File: config.mk
export PLATFORM = ihp-sg13g2
export DESIGN_NAME = program_loader
export DESIGN_NICKNAME = d
export VERILOG_FILES = /design/src/rtl/program_loader_pkg.sv /design/src/rtl/program_loader_byte_packer.sv /design/src/rtl/program_loader.sv
export SDC_FILE = /design/constraint.sdc
export NUM_CORES = 1
export LEC_CHECK = 0
export ABC_AREA = 1
export BUFFER_PORTS_ARGS = -buffer_cell sg13g2_buf_2
export CAP_MARGIN = 10
export CORE_MARGIN = 20
export CORE_UTILIZATION = 50
export CTS_BUF_LIST = sg13g2_buf_8
export DETAILED_ROUTE_END_ITERATION = 12
export PLACE_DENSITY = 0.86
export REMOVE_ABC_BUFFERS = 1
export SLEW_MARGIN = 10
export SYNTH_ARGS = -nofsm -noshare
export SYNTH_HDL_FRONTEND = slang
export SYNTH_SLANG_ARGS = --single-unit
File: constraint.sdc
create_clock -name clk -period 1.3 [get_ports clk]
set_input_delay 0.065 -clock clk [delete_from_list [all_inputs] [get_ports clk]]
set_output_delay 0.065 -clock clk [all_outputs]
set_load 0.005 [all_outputs]
File: src/rtl/program_loader_pkg.sv
// Shared definitions for the boot-time program loader: FSM encodings,
// stream framing constants and the checksum step helper.
package program_loader_pkg;

  typedef enum logic [2:0] {
    ST_IDLE = 3'd0,
    ST_HDR  = 3'd1,
    ST_DATA = 3'd2,
    ST_CSUM = 3'd3,
    ST_DONE = 3'd4,
    ST_ERR  = 3'd5
  } state_t;

  localparam int WORD_BYTES = 4;
  localparam int HDR_BYTES  = 2;

  // Running XOR checksum over payload bytes.
  function automatic logic [7:0] csum_step(input logic [7:0] acc, input logic [7:0] b);
    return acc ^ b;
  endfunction

endpackage

File: src/rtl/program_loader_byte_packer.sv
// Big-endian byte-to-word packer. Holds the three earlier bytes of the
// current word; the incoming byte completes it combinationally so the
// loader can register the full word on the 4th byte's edge.
module byte_packer
  import program_loader_pkg::*;
(
  input  logic        clk,
  input  logic        reset,
  input  logic        clear,
  input  logic        push,
  input  logic [7:0]  byte_in,
  output logic [31:0] word,
  output logic        word_full
);

  logic [23:0] r_shift;
  logic [1:0]  r_idx;

  assign word      = {r_shift, byte_in};
  assign word_full = push && (r_idx == 2'(WORD_BYTES - 1));

  // Shift accepted bytes in MSB first; a new session discards any partial word.
  always_ff @(posedge clk or negedge reset) begin
    if (!reset) begin
      r_shift <= 24'h000000;
      r_idx   <= 2'd0;
    end else if (clear) begin
      r_shift <= 24'h000000;
      r_idx   <= 2'd0;
    end else if (push) begin
      r_shift <= {r_shift[15:0], byte_in};
      r_idx   <= r_idx + 2'd1;
    end else begin
      r_shift <= r_shift;
      r_idx   <= r_idx;
    end
  end

endmodule

File: src/rtl/program_loader.sv
// Boot-time loader: receives a counted, checksummed byte stream, writes
// big-endian words to instruction memory from address 0 and releases the
// core from reset only after a session completes with a matching checksum.
module program_loader
  import program_loader_pkg::*;
#(
  parameter int ADDR_WIDTH = 10
) (
  input  logic        clk,
  input  logic        reset,
  input  logic        start,
  input  logic [7:0]  rx_data,
  input  logic        rx_valid,
  output logic        rx_ready,
  output logic [31:0] mem_addr,
  output logic [31:0] mem_wdata,
  output logic        mem_we,
  output logic        core_hold,
  output logic        busy,
  output logic        done,
  output logic        error
);

  localparam logic [16:0] MAX_WORDS = 17'(2 ** ADDR_WIDTH);

  state_t              r_state;
  logic [15:0]         r_count;
  logic                r_hdr_idx;
  logic [ADDR_WIDTH:0] r_k;
  logic [7:0]          r_csum;
  logic                r_rx_ready;
  logic                r_mem_we;
  logic [31:0]         r_mem_addr;
  logic [31:0]         r_mem_wdata;
  logic                r_core_hold;
  logic                r_busy;
  logic                r_done;
  logic                r_error;

  logic                w_accept;
  logic                w_push;
  logic                w_clear;
  logic [31:0]         w_word;
  logic                w_word_full;
  logic [15:0]         w_count;
  logic [ADDR_WIDTH:0] w_k_next;

  assign w_accept = rx_valid && r_rx_ready;
  assign w_push   = w_accept && (r_state == ST_DATA);
  assign w_clear  = start && ((r_state == ST_IDLE) || (r_state == ST_DONE) || (r_state == ST_ERR));
  assign w_count  = {r_count[15:8], rx_data};
  assign w_k_next = r_k + {{ADDR_WIDTH{1'b0}}, 1'b1};

  byte_packer u_packer (
    .clk       (clk),
    .reset     (reset),
    .clear     (w_clear),
    .push      (w_push),
    .byte_in   (rx_data),
    .word      (w_word),
    .word_full (w_word_full)
  );

  // Loader FSM with counters, checksum and registered memory/status outputs.
  always_ff @(posedge clk or negedge reset) begin
    if (!reset) begin
      r_state     <= ST_IDLE;
      r_count     <= 16'h0000;
      r_hdr_idx   <= 1'b0;
      r_k         <= '0;
      r_csum      <= 8'h00;
      r_rx_ready  <= 1'b0;
      r_mem_we    <= 1'b0;
      r_mem_addr  <= 32'h00000000;
      r_mem_wdata <= 32'h00000000;
      r_core_hold <= 1'b1;
      r_busy      <= 1'b0;
      r_done      <= 1'b0;
      r_error     <= 1'b0;
    end else begin
      r_mem_we <= 1'b0;
      case (r_state)
        ST_IDLE, ST_DONE, ST_ERR: begin
          if (start) begin
            r_state     <= ST_HDR;
            r_count     <= 16'h0000;
            r_hdr_idx   <= 1'b0;
            r_k         <= '0;
            r_csum      <= 8'h00;
            r_rx_ready  <= 1'b1;
            r_busy      <= 1'b1;
            r_done      <= 1'b0;
            r_error     <= 1'b0;
            r_core_hold <= 1'b1;
          end
        end
        ST_HDR: begin
          if (w_accept) begin
            if (!r_hdr_idx) begin
              r_count[15:8] <= rx_data;
              r_hdr_idx     <= 1'b1;
            end else begin
              r_count <= w_count;
              if ({1'b0, w_count} > MAX_WORDS) begin
                r_state    <= ST_ERR;
                r_rx_ready <= 1'b0;
                r_busy     <= 1'b0;
                r_error    <= 1'b1;
              end else if (w_count == 16'h0000) begin
                r_state <= ST_CSUM;
              end else begin
                r_state <= ST_DATA;
              end
            end
          end
        end
        ST_DATA: begin
          if (w_accept) begin
            r_csum <= csum_step(r_csum, rx_data);
            if (w_word_full) begin
              r_mem_we    <= 1'b1;
              r_mem_addr  <= 32'(r_k);
              r_mem_wdata <= w_word;
              r_k         <= w_k_next;
              if (17'(w_k_next) == {1'b0, r_count}) begin
                r_state <= ST_CSUM;
              end
            end
          end
        end
        ST_CSUM: begin
          if (w_accept) begin
            r_rx_ready <= 1'b0;
            r_busy     <= 1'b0;
            if (rx_data == r_csum) begin
              r_state     <= ST_DONE;
              r_done      <= 1'b1;
              r_core_hold <= 1'b0;
            end else begin
              r_state <= ST_ERR;
              r_error <= 1'b1;
            end
          end
        end
        default: begin
          r_state    <= ST_IDLE;
          r_rx_ready <= 1'b0;
          r_busy     <= 1'b0;
        end
      endcase
    end
  end

  assign rx_ready  = r_rx_ready;
  assign mem_we    = r_mem_we;
  assign mem_addr  = r_mem_addr;
  assign mem_wdata = r_mem_wdata;
  assign core_hold = r_core_hold;
  assign busy      = r_busy;
  assign done      = r_done;
  assign error     = r_error;

endmodule

Word-level counts from Yosys, hierarchy flattened
Cells that the tools add are included.
{"block": "totals", "register_bits": 113, "out_inout_bits": 70, "elab_cells": 114}
{"block": "classes", "addsub": 2, "magnitude_cmp": 1, "eq_ne": 19, "muxes": 51, "bitwise_logic": 2, "n_reduce_logical": 24}
{"operator": "24-bit 2-to-1 mux", "n": 2}
{"operator": "11-bit 2-to-1 mux", "n": 3}
{"operator": "16-bit 2-to-1 mux", "n": 2}
{"operator": "8-bit 2-to-1 mux", "n": 4}
{"operator": "16-bit case mux with 2 select lines", "n": 1}
{"operator": "3-bit 2-to-1 mux", "n": 8}
{"operator": "11-bit case mux with 2 select lines", "n": 1}
{"operator": "1-bit 2-to-1 mux", "n": 21}
{"operator": "2-bit != test (second input constant)", "n": 9}
{"operator": "11-bit by 16-bit == test with 1-bit output", "n": 1}
{"operator": "16-bit by 11-bit greater-than comparator with 1-bit output (second input constant)", "n": 1}
{"operator": "16-bit zero test", "n": 1}
{"operator": "8-bit case mux with 2 select lines", "n": 1}
{"operator": "4-bit AND reduction", "n": 4}
{"operator": "7-bit AND reduction", "n": 2}
{"operator": "3-bit case mux with 4 select lines", "n": 1}
{"operator": "11-bit by 1-bit adder with 11-bit output (second input constant)", "n": 1}
{"operator": "3-bit AND reduction", "n": 3}
{"operator": "8-bit == test", "n": 1}
{"operator": "2-bit nonzero test", "n": 4}
{"operator": "8-bit bitwise XOR", "n": 1}
{"operator": "3-bit by 2-bit == test with 1-bit output (second input constant)", "n": 2}
{"operator": "3-bit == test (second input constant)", "n": 2}
{"operator": "1-bit case mux with 2 select lines", "n": 3}
{"operator": "other kinds (14)", "n": 20}

Longest topological paths before layout
Gate-level depths: netlist of run 1.
{"block": "depth", "depth_word": 6, "ltp_mapped": 14, "ltp_nobuf": 14}

Modules after synthesis
From an unflattened synthesis of run 1, not the netlist that was laid out.
{"block": "unflattened", "hier_cells": 532, "area_unflattened_um2": 9418.5}
{"mod": "program_loader", "instances": 1, "cells_each": 410, "area_per_inst_um2": 7390.0, "seq_area_each_um2": 4262.0}
{"mod": "byte_packer", "instances": 1, "cells_each": 122, "area_per_inst_um2": 2028.5, "seq_area_each_um2": 1273.7}

Worst setup path before layout of run 1
OpenSTA, ideal clock, no wires.
{"block": "synth_path", "path_type": "reg-to-reg", "from": "reg r_k[0]", "to": "reg r_state[1]", "setup_time_ps": 118, "t_arrival_ps": 1308, "slack_ps": -126, "path_stages_with_launch": 13, "path_buffers": 0, "synth_period_minus_slack_ps": 1426, "cell_sequence": "dfrbpq_1 > nand2_2 > nor3_2 > nand3_1 > nor3_2 > nand3_1 > nand2_1 > nand2_1 > xnor2_1 > nand3_1 > nand2_2 > nand2_1 > nand2_1"}
{"block": "synth_via", "elab_chain_cells": 4}
{"item": "start, declared", "line_no": "program_loader.sv:29", "source": "logic [ADDR_WIDTH:0] r_k;"}
{"item": "start signal, assigned", "line_no": "program_loader.sv:124", "source": "r_k <= w_k_next;"}
{"item": "11-bit by 1-bit adder with 11-bit output", "line_no": "program_loader.sv:52", "source": "assign w_k_next = r_k + {{ADDR_WIDTH{1'b0}}, 1'b1};"}
{"item": "11-bit by 16-bit == test with 1-bit output", "line_no": "program_loader.sv:125", "source": "if (17'(w_k_next) == {1'b0, r_count}) begin"}
{"item": "2-bit by 1-bit != test with 1-bit output (no line)"}
{"item": "7-bit AND reduction (no line)"}
{"item": "end signal, assigned", "line_no": "program_loader.sv:67", "source": "r_state <= ST_IDLE;"}
{"item": "end signal, assigned", "line_no": "program_loader.sv:126", "source": "r_state <= ST_CSUM;"}
{"item": "end signal, assigned", "line_no": "program_loader.sv:136", "source": "r_state <= ST_DONE;"}
{"item": "end, declared", "line_no": "program_loader.sv:26", "source": "state_t r_state;"}
No other way between the ends.
A chain may end at the register's enable or synchronous reset.

Worst setup path after layout of run 1
{"block": "layout_path", "from": "reg r_k[0]", "to": "reg r_state[2]"}
The elaborated chain is that of the path after synthesis.

==> flow_metrics.py, run 1 <==
metrics = {
    "setup_path": {
        "start_kind": "register",
        "path_class": "register to register",
        "cp_cell_sequence": "nand2_2, nor3_2, buf_1, nand2_1, nand2_1, nand2_1, xnor2_1, nor3_1, nand2_1, nor2_1, nand3_1, buf_4, nand2_2, nand2_1, nand2_1",
        "cpMostUsedCell": "nand2_1",
        "critPathRequiredTime_ns": 1.47,
        "cp_num_buf_inv": 2,
        "cpPeakStageDelay_ns": 0.19,
        "cp-end-kind": "register",
        "crit_family": "simple AND/OR/NAND/NOR gates",
        "cp.arrival_ns": 1.81,
        "worstPathMaxFanout": 4,
        "cp_slowest_cell": "dfrbpq_2",
    },
    "clock_tree": {
        "cts_sinks": 113,
        "path_clk_slew_ns": 0.02,
        "postCtsHoldBufs": 0,
        "cts_tree": "done",
        "cts_max_path_buffers": 3,
        "cts_buffers": 49,
        "clockRootBuffer": "buf_8",
        "clock_latency_ns": 0.30,
        "h-tree-depth": 5,
    },
    "timing": {
        "tightest_slew_ns": 0.252,
        "drv_fanout": 1,
        "fin_hold_ws_ns": 0.0338,
        "finalCritPeriodShare_pct": 126,
        "max_slew_margin_pct": 89.9,
        "clock_skew_ns": 0.00660,
        "fmax_mhz": 612,
        "hold_violations": 0,
        "timing.final.ws_setup_ns": -0.334,
        "rsz0062_at_grt": "yes",
        "report.final.slew_viol_count": 0,
        "min_period_ns": 1.63,
        "setup_violations": 6,
    },
    "finish": {
        "diodes": 0,
        "fillCellCount": 822,
        "synthToLayoutAreaGrowth_pct": 29.3,
        "nNetsFinal": 775,
        "drive_above_1_share_pct": 22.6,
        "final_core_util_pct": 66.7,
    },
    "synth": {
        "ys.flop_type": "dfrbpq_1",
        "synth-compound-area-share_pct": 10.3,
        "synth-xor-area-share_pct": 2.51,
        "synthMuxAreaShare_pct": 2.95,
        "syn_inst": 553,
        "yosys.area_share.simple_pct": 16.7,
        "mappedNetlistArea_um2": 9240,
        "ys_ff_latch": 113,
        "synth-seq-area-share_pct": 59.9,
        "synth_cell_type_count": 25,
        "yosysWarnings": 1,
        "avgSynthCellArea_um2": 16.7,
        "synth_comb_area_leader": "simple AND/OR/NAND/NOR gates",
    },
    "route": {
        "wl_metal4_um": 1170,
        "top_layer": "Metal5",
        "dr_wl_metal3_um": 8180,
        "via_per_inst": 5.95,
        "metal2_length_um": 10900,
        "post-route-drc-count": 0,
        "vias": 4614,
        "drt-initial-drc-count": 334,
        "drt_wl_total_um": 20200,
        "post_drt_wl_per_cell_um": 26.0,
        "drt_pass1_iterations": 4,
        "drtAntennaViolNets": 0,
    },
    "floorplanning": {
        "tap-cell-count": 0,
        "die_h_um": 176,
        "die_w_um": 176,
        "die_area_um2": 30900,
        "ios": 82,
        "initial_core_util_pct": 51.6,
        "rows": 35,
        "coreArea_um2": 17900,
    },
    "grt": {
        "grt_use_total_pct": 8.83,
        "grt_max_degree": 17,
        "grt_pass1_vias": 4692,
        "grt.overflow.total": 0,
        "antenna_found_initial": 0,
        "grt_pass1_wl_um": 31300,
    },
    "power_and_ir_drop": {
        "p_leak_uw": 0.462,
        "power_uw": 11600,
        "ir_drop_v": 0.0123,
        "pwr_density_cell_nw_per_um2": 972,
    },
    "job": {
        "maxCapViolCount": 0,
    },
    "status": {
        "outcome": "complete, but fails checks",
        "violations": "fanout limit, setup timing",
    },
    "placed_design": {
        "hpwl_um": 14100,
        "place_ws_ns": -0.263,
        "io_buffers": 60,
        "gp_congestion": 0.522,
    },
    "min_path": {
        "hold_class": "input port to asynchronous set/reset pin",
    },
}
power by group:
part | switching [µW] | internal [µW]
registers | 194 | 5460
clock network | 1280 | 2780
logic | 1100 | 789
stage by stage:
step                TNS (ns)  area (µm²)  cells
floorplan            -132.63        9070    531
global placement      -0.466       10400    693
detailed placement     -3.19       10400    693
CTS                   -0.567       11800    777
global route           -3.45       11900    776
finish                 -1.12       11900    776
placed cells by master (no fill, tap or decap), drive strengths merged:
cell type / n
mux2: 15
buf: 230
nor3: 8
nand2: 89
xnor2: 10
a21oi: 40
tielo: 21
nand2b: 4
nor4: 2
a22oi: 3
inv: 83
nand4: 7
o21ai: 56
dfrbpq: 113
a21o: 4
nor2: 65
xor2: 6
nand3: 18
nor2b: 2
timing repair:
action	4_1_cts	5_1_grt
resized for setup	21	32
endpoints found under the hold margin	0	0
pin swaps	7	11
endpoints found under the setup margin	46	82
setup buffers	20	4
synthesized netlist by cell type (4+ instances only):
cell / number / share of area, %
dfrbpq_1: 113 / 60
a21o_1: 4 / 0.55
xor2_1: 6 / 0.94
inv_1: 67 / 3.9
nor3_1: 5 / 0.49
nand3_1: 18 / 1.8
xnor2_1: 10 / 1.6
a21oi_1: 40 / 3.9
mux2_1: 15 / 2.9
o21ai_1: 56 / 5.5
nor2_1: 65 / 5.1
nand2_1: 85 / 6.7
nand4_1: 7 / 0.82
nand2_2: 4 / 0.47
buf_1: 40 / 3.1
nand2b_1: 4 / 0.39
layer usage:
| metal | vias up | track usage (%) |
|---|---|---|
| Metal5 | - | 0 |
| Metal4 | 4 | 0.205 |
| Metal3 | 198 | 12.8 |
| Metal2 | 2136 | 23.7 |
| Metal1 | 2276 | - |
path summary, 6_finish.rpt:
path | from | endpoint | slack [ns] | cells past startpoint
max | r_k[0] | r_state[2] | -0.33 | 15
min | reset | u_packer.r_shift[4] | 0.03 | 1
max reg2reg | r_k[0] | r_state[2] | -0.33 | 15
min reg2reg | u_packer.r_shift[15] | u_packer.r_shift[15] | 0.29 | 2
max in group asynchronous | reset | r_count[11] | 0.78 | 3
min in group clk | rx_data[3] | mem_wdata[3] | 0.04 | 3
registers in the layout, summed over array words and instances (netlist names):
| register | flops |
|---|---|
| core_hold | 1 |
| mem_wdata | 32 |
| mem_we | 1 |
| done | 1 |
| error | 1 |
| r_count | 16 |
| mem_addr | 11 |
| u_packer.r_shift | 24 |
| u_packer.r_idx | 2 |
| busy | 1 |
| r_state | 3 |
| r_hdr_idx | 1 |
| r_k | 11 |
| r_csum | 8 |
logic make-up (layout without fill, tap and decap cells):
kind of cell | after synthesis | after routing
AND/OR/NAND/NOR | 195 | 195
XOR/XNOR | 16 | 16
other | 1 | 21
flip-flops | 113 | 113
multiplexers | 15 | 15
buffers and inverters | 110 | 313
AO/OA/AOI/OAI | 103 | 103
final cells by class:
cell class | instances | area [µm²] | area share, %
Clock inverter | 15 | 81.6 | 0.684
Timing Repair Buffer | 181 | 1570 | 13.2
Clock buffer | 49 | 1160 | 9.68
Inverter | 68 | 381 | 3.19
Sequential cell | 113 | 5540 | 46.4
Multi-Input combinational cell | 329 | 3060 | 25.6
Tie cell | 21 | 152 | 1.28
Power figures use the tool's default switching activity.
==> run 2, diff against run 1 <==
--- a/config.mk
+++ b/config.mk
@@ -14,6 +14,7 @@
 export DETAILED_ROUTE_END_ITERATION = 12
 export PLACE_DENSITY = 0.86
 export REMOVE_ABC_BUFFERS = 1
+export SKIP_CTS_REPAIR_TIMING = 1
 export SLEW_MARGIN = 10
 export SYNTH_ARGS = -nofsm -noshare
 export SYNTH_HDL_FRONTEND = slang
==> flow_metrics.py, run 2 (synthesized netlist as in run 1, its figures left out) <==
metrics = {
    "floorplanning": {
        "coreArea_um2": 17900,
        "tap-cell-count": 0,
        "die_w_um": 176,
        "die_h_um": 176,
        "ios": 82,
        "rows": 35,
        "die_area_um2": 30900,
        "initial_core_util_pct": 51.6,
    },
    "setup_path": {
        "cp.arrival_ns": 1.76,
        "cp_cell_sequence": "nand2_2, nor3_2, nand3_1, nor3_2, nand3_1, buf_2, nand2_2, nor2b_2, nor3_2, nand3_1, buf_4, nand2_2, nand2_1, nand2_1",
        "cp_num_buf_inv": 2,
        "crit-reg2reg-launch": "r_k[0]",
        "start_kind": "register",
        "worstPathMaxFanout": 4,
        "r2r_slack_ns": -0.29,
        "cp_slowest_cell": "dfrbpq_2",
        "cpPeakStageDelay_ns": 0.19,
        "critPathRequiredTime_ns": 1.47,
        "crit_family": "simple AND/OR/NAND/NOR gates",
        "r2r_end": "r_state[2]",
        "cp-end-kind": "register",
        "path_class": "register to register",
        "reg2reg_depth": 14,
    },
    "clock_tree": {
        "cts_buffers": 49,
        "clock_latency_ns": 0.30,
        "cts_tree": "done",
        "cts_sinks": 113,
        "h-tree-depth": 5,
        "cts_max_path_buffers": 3,
        "path_clk_slew_ns": 0.02,
        "clockRootBuffer": "buf_8",
    },
    "finish": {
        "post-route-cell-area_um2": 12000,
        "final_cell_mix": "dfrbpq_1 (110), buf_2 (83), inv_1 (80), nand2_1 (80), buf_1 (78)",
        "diodes": 0,
        "final_common_cell": "dfrbpq_1",
        "drive_above_1_share_pct": 23.2,
        "multiInputGateArea_um2": 3070,
        "largest_register_ff_count": 32,
        "fillCellCount": 841,
        "nNetsFinal": 771,
        "regArea_um2": 5540,
        "synthToLayoutAreaGrowth_pct": 29.4,
    },
    "grt": {
        "antenna_found_initial": 0,
        "grt.overflow.total": 0,
        "grt_pass1_wl_um": 30500,
        "grt_pass1_vias": 4578,
        "grt_max_degree": 17,
        "grt_use_total_pct": 8.56,
    },
    "route": {
        "drt_pass1_iterations": 4,
        "vias": 4589,
        "via_per_inst": 5.94,
        "post_drt_wl_per_cell_um": 25.8,
        "post-route-drc-count": 0,
        "wl_metal4_um": 1160,
        "metal2_length_um": 10600,
        "drt_wl_total_um": 19900,
        "drtAntennaViolNets": 0,
        "drt-initial-drc-count": 282,
        "top_layer": "Metal5",
        "dr_wl_metal3_um": 8170,
    },
    "timing": {
        "clock_skew_ns": 0.00744,
        "timing.final.ws_setup_ns": -0.289,
        "drv_fanout": 1,
        "tightest_slew_ns": 0.254,
        "max_slew_margin_pct": 89.9,
        "hold_violations": 0,
        "report.final.slew_viol_count": 0,
        "setup_violations": 3,
        "rsz0062_at_grt": "yes",
        "min_period_ns": 1.59,
        "fmax_mhz": 629,
        "finalCritPeriodShare_pct": 122,
        "fin_hold_ws_ns": 0.0302,
    },
    "power_and_ir_drop": {
        "switching_power_uw": 2580,
        "ir_drop_v": 0.0105,
        "pwr_density_cell_nw_per_um2": 975,
        "clkPwrFrac_pct": 34.9,
        "power_uw": 11700,
        "p_sw_share_pct": 22.1,
        "p_comb_share_pct": 16.5,
        "p_int_uw": 9070,
        "seqPwrFrac_pct": 48.5,
        "p_leak_uw": 0.458,
    },
    "placed_design": {
        "gp_congestion": 0.522,
        "io_buffers": 60,
        "hpwl_um": 14100,
        "placed_area_um2": 10400,
    },
    "min_path": {
        "hold_class": "input port to asynchronous set/reset pin",
    },
    "status": {
        "outcome": "complete, but fails checks",
        "violations": "fanout limit, setup timing",
    },
    "job": {
        "maxCapViolCount": 0,
    },
}
[run 2: cell types whose count changed in the layout (fill, tap and decap cells not counted), moves of 2 or more]
cell and delta:
buf_1 -3, buf_2 -3, nor2_1 -3, nor2_2 +3
buf_8 +2, nand2_1 -2, nand2_2 +2
[run 2: worst max path at each step]
| stage | cells after the start | end | slack, ns | from |
|---|---|---|---|---|
| global route | 14 | r_state[2] | -0.40 | r_k[0] |
| floorplan | 7 | r_k[0] | -2.75 | r_state[0] |
| global placement | 13 | r_state[1] | -0.10 | r_state[0] |
| CTS | 12 | r_state[2] | -0.29 | r_k[2] |
| finish | 14 | r_state[2] | -0.29 | r_k[0] |
| detailed placement | 12 | r_state[2] | -0.26 | r_k[0] |
[run 2: layout make-up]
cell class	count	area share, %
clock buffer	49	9.67
clock inverter	15	0.683
inverter	68	3.17
multi-input combinational	329	25.7
sequential	113	46.4
tie	21	1.28
timing repair buffer	177	13.1
[run 2: power groups by stage]
stage	sequential (µW)	combinational (µW)	clock, µW
after floorplan	5640	910	0
after global placement	5660	1600	0
after detailed placement	5680	1680	0
after CTS	5650	1710	4080
after global routing	5700	2110	4260
final	5660	1930	4070
[run 2: per-layer routing]
metal,up-vias,track usage (%)
Metal3,192,12.6
Metal4,4,0.235
Metal1,2272,-
Metal5,-,0
Metal2,2121,22.7
[run 2: worst register-to-register path: stages, from the launching register on]
cell and delay, ns:
dfrbpq_2 0.19, nand2_2 0.06, nor3_2 0.09, nand3_1 0.15, nor3_2 0.15, nand3_1 0.13
buf_2 0.12, nand2_2 0.05, nor2b_2 0.04, nor3_2 0.09, nand3_1 0.12, buf_4 0.12
nand2_2 0.05, nand2_1 0.07, nand2_1 0.04
[run 2: metrics by stage]
step	std cells	setup slack, ns	utilization, %	TNS (ns)
detailed placement	693	-0.263	58.0	-3.19
CTS	757	-0.294	64.9	-4.15
global placement	693	-0.104	58.0	-0.466
finish	772	-0.289	66.7	-0.817
floorplan	531	-2.75	-	-132.63
global route	772	-0.401	66.7	-1.71
==> run 3, diff against run 2 <==
--- a/config.mk
+++ b/config.mk
@@ -5,7 +5,6 @@
 export SDC_FILE = /design/constraint.sdc
 export NUM_CORES = 1
 export LEC_CHECK = 0
-export ABC_AREA = 1
 export BUFFER_PORTS_ARGS = -buffer_cell sg13g2_buf_2
 export CAP_MARGIN = 10
 export CORE_MARGIN = 20
==> flow_metrics.py, run 3 <==
metrics = {
    "status": {
        "outcome": "complete, but fails checks",
        "violations": "hold timing, fanout limit, setup timing",
    },
    "grt": {
        "grt_use_total_pct": 8.08,
        "grt_max_degree": 17,
        "antenna_found_initial": 0,
        "grt_pass1_vias": 4355,
        "grt_pass1_wl_um": 30300,
        "grt.overflow.total": 0,
    },
    "route": {
        "drtAntennaViolNets": 0,
        "post_drt_wl_per_cell_um": 29.6,
        "drt_pass1_iterations": 4,
        "vias": 4428,
        "wl_metal4_um": 1100,
        "via_per_inst": 6.25,
        "drt-initial-drc-count": 351,
        "post-route-drc-count": 0,
        "dr_wl_metal3_um": 8800,
        "metal2_length_um": 11000,
        "drt_wl_total_um": 20900,
    },
    "timing": {
        "fin_hold_ws_ns": -0.00861,
        "rsz0062_at_grt": "yes",
        "min_period_ns": 1.52,
        "fmax_mhz": 656,
        "setup_violations": 34,
        "hold_violations": 1,
        "clock_skew_ns": 0.0109,
        "max_slew_margin_pct": 89.8,
        "report.final.slew_viol_count": 0,
        "drv_fanout": 1,
        "finalCritPeriodShare_pct": 117,
        "timing.final.ws_setup_ns": -0.224,
        "tightest_slew_ns": 0.255,
    },
    "placed_design": {
        "gp_congestion": 0.542,
        "io_buffers": 60,
        "placed_cells_incl_taps": 621,
        "placed_area_um2": 10700,
        "hpwl_um": 14000,
    },
    "synth": {
        "avgSynthCellArea_um2": 19.4,
        "ys.flop_type": "dfrbpq_1",
        "mappedNetlistArea_um2": 9970,
        "synth_common_cells": "dfrbpq_1 (113), mux2_1 (65), nand2_1 (62), o21ai_1 (49), buf_1 (45)",
        "synth_top_area_cell": "dfrbpq_1",
        "yosysWarnings": 1,
        "synth-seq-area-share_pct": 55.5,
        "synth_cell_type_count": 33,
        "synth_area_leaders": "dfrbpq_1 (56%), mux2_1 (12%), nand2_1 (4.5%)",
        "yosysMostFrequentCell": "dfrbpq_1",
        "ys_ff_latch": 113,
        "yosys.area.top_type_share_pct": 55.5,
        "syn_inst": 515,
    },
    "floorplanning": {
        "tap-cell-count": 0,
        "ios": 82,
        "rows": 36,
        "die_area_um2": 32800,
        "coreArea_um2": 19100,
        "die_w_um": 181,
        "initial_core_util_pct": 52.1,
        "die_h_um": 181,
    },
    "power_and_ir_drop": {
        "pwr_density_cell_nw_per_um2": 895,
        "p_comb_share_pct": 15.2,
        "switching_power_uw": 2430,
        "clkPwrFrac_pct": 36.3,
        "p_sw_share_pct": 21.4,
        "p_int_uw": 8930,
        "ir_drop_v": 0.00730,
        "seqPwrFrac_pct": 48.6,
        "p_leak_uw": 0.522,
    },
    "setup_path": {
        "r2r_slack_ns": -0.22,
        "cp-end-kind": "register",
        "reg2reg_depth": 7,
        "worstPathMaxFanout": 3,
        "start_kind": "register",
        "r2r_end": "r_state[2]",
        "crit-reg2reg-launch": "r_k[6]",
        "cp.arrival_ns": 1.70,
        "critPathRequiredTime_ns": 1.48,
        "path_class": "register to register",
    },
    "min_path": {
        "hold_path_end": "u_packer.r_shift[4]",
        "holdPathStages": 3,
        "hold_class": "input port to register",
        "holdCritStartpoint": "rx_data[4]",
    },
    "clock_tree": {
        "cts_max_path_buffers": 3,
        "cts_sinks": 113,
        "path_clk_slew_ns": 0.02,
        "h-tree-depth": 5,
        "clock_latency_ns": 0.30,
        "cts_tree": "done",
        "cts_buffers": 49,
        "clockRootBuffer": "buf_8",
    },
    "finish": {
        "final_cell_mix": "dfrbpq_1 (110), buf_2 (79), mux2_1 (65), buf_1 (65), nand2_1 (60)",
        "drive_above_1_share_pct": 25.0,
        "fillCellCount": 807,
        "synthToLayoutAreaGrowth_pct": 27.2,
        "post-route-cell-area_um2": 12700,
        "nNetsFinal": 707,
        "final_common_cell": "dfrbpq_1",
        "diodes": 0,
        "final_core_util_pct": 66.3,
        "largest_register_ff_count": 32,
        "layout.cells.non_filler": 708,
    },
    "job": {
        "maxCapViolCount": 0,
    },
}
## run 3: cell types whose count changed after synthesis, moves of 7 or more
cell and change:
mux2_1 +50, nor2_1 -51, inv_1 -59, buf_2 +11, a21o_1 +12, nand2_1 -23, buf_8 +9, nand3b_1 +9
a21oi_1 -16, nand3_1 -9, o21ai_1 -7, and2_1 +14
## run 3: through the flow
stage	hold WS (ns)	total power, µW	setup WS [ns]	TNS (ns)
5_1_grt	-0.0151	11700	-0.316	-6.32
2_1_floorplan	0.161	6500	-3.22	-175.69
3_3_place_gp	0.274	7030	-0.149	-0.907
6_report	-0.00861	11400	-0.224	-2.70
4_1_cts	-0.0128	11200	-0.231	-2.85
3_5_place_dp	0.281	7110	-0.233	-1.89
## run 3: critical path, cell delays in order (launching register included)
cell and delay (ns):
dfrbpq_1 0.18, and4_2 0.21, nand4_1 0.17, xnor2_1 0.15
nor4_2 0.15, nand4_1 0.15, o21ai_1 0.20, mux2_1 0.19
## run 3: worst max path at each step
stage | from | end | slack [ns]
after floorplan | busy | r_k[10] | -3.22
after global placement | r_k[1] | r_state[0] | -0.15
after detailed placement | r_k[6] | r_state[0] | -0.23
after CTS | r_k[6] | r_state[2] | -0.23
after global routing | r_k[1] | r_state[2] | -0.32
final | r_k[6] | r_state[2] | -0.22
## run 3: routing by layer
metal | global-route usage (%) | vias up | share of wire (%)
Metal5 | 0 | - | 0.048
Metal4 | 0.218 | 4 | 5.3
Metal3 | 12.2 | 194 | 42
Metal2 | 21.0 | 2055 | 53
Metal1 | - | 2175 | -
## run 3: power groups by stage
stage	Clock [µW]	Combinational [µW]	Sequential (µW)
after floorplan	0	1010	5490
after global placement	0	1510	5520
after CTS	4110	1590	5510
after detailed placement	0	1570	5540
after global routing	4310	1860	5540
final	4120	1720	5510
## run 3: area by class of cell
| type | instances | area (µm²) | share of cell area, % |
|---|---|---|---|
| Clock buffer | 49 | 1160 | 9.11 |
| Clock inverter | 15 | 81.6 | 0.644 |
| Inverter | 10 | 68.9 | 0.544 |
| Multi-Input combinational cell | 324 | 3720 | 29.3 |
| Sequential cell | 113 | 5540 | 43.7 |
| Tie cell | 21 | 152 | 1.20 |
| Timing Repair Buffer | 176 | 1970 | 15.5 |
## run 3: logic make-up after synthesis
logic type	count (synthesis)	synth area share (%)
muxes	66	12.0
xor gates and xnor gates	18	2.62
DFF	113	55.5
and+or+nand+nor	148	13.1
buffers and inverters	77	7.53
other	1	0.0728
AOI/OAI and AO/OA	92	9.08
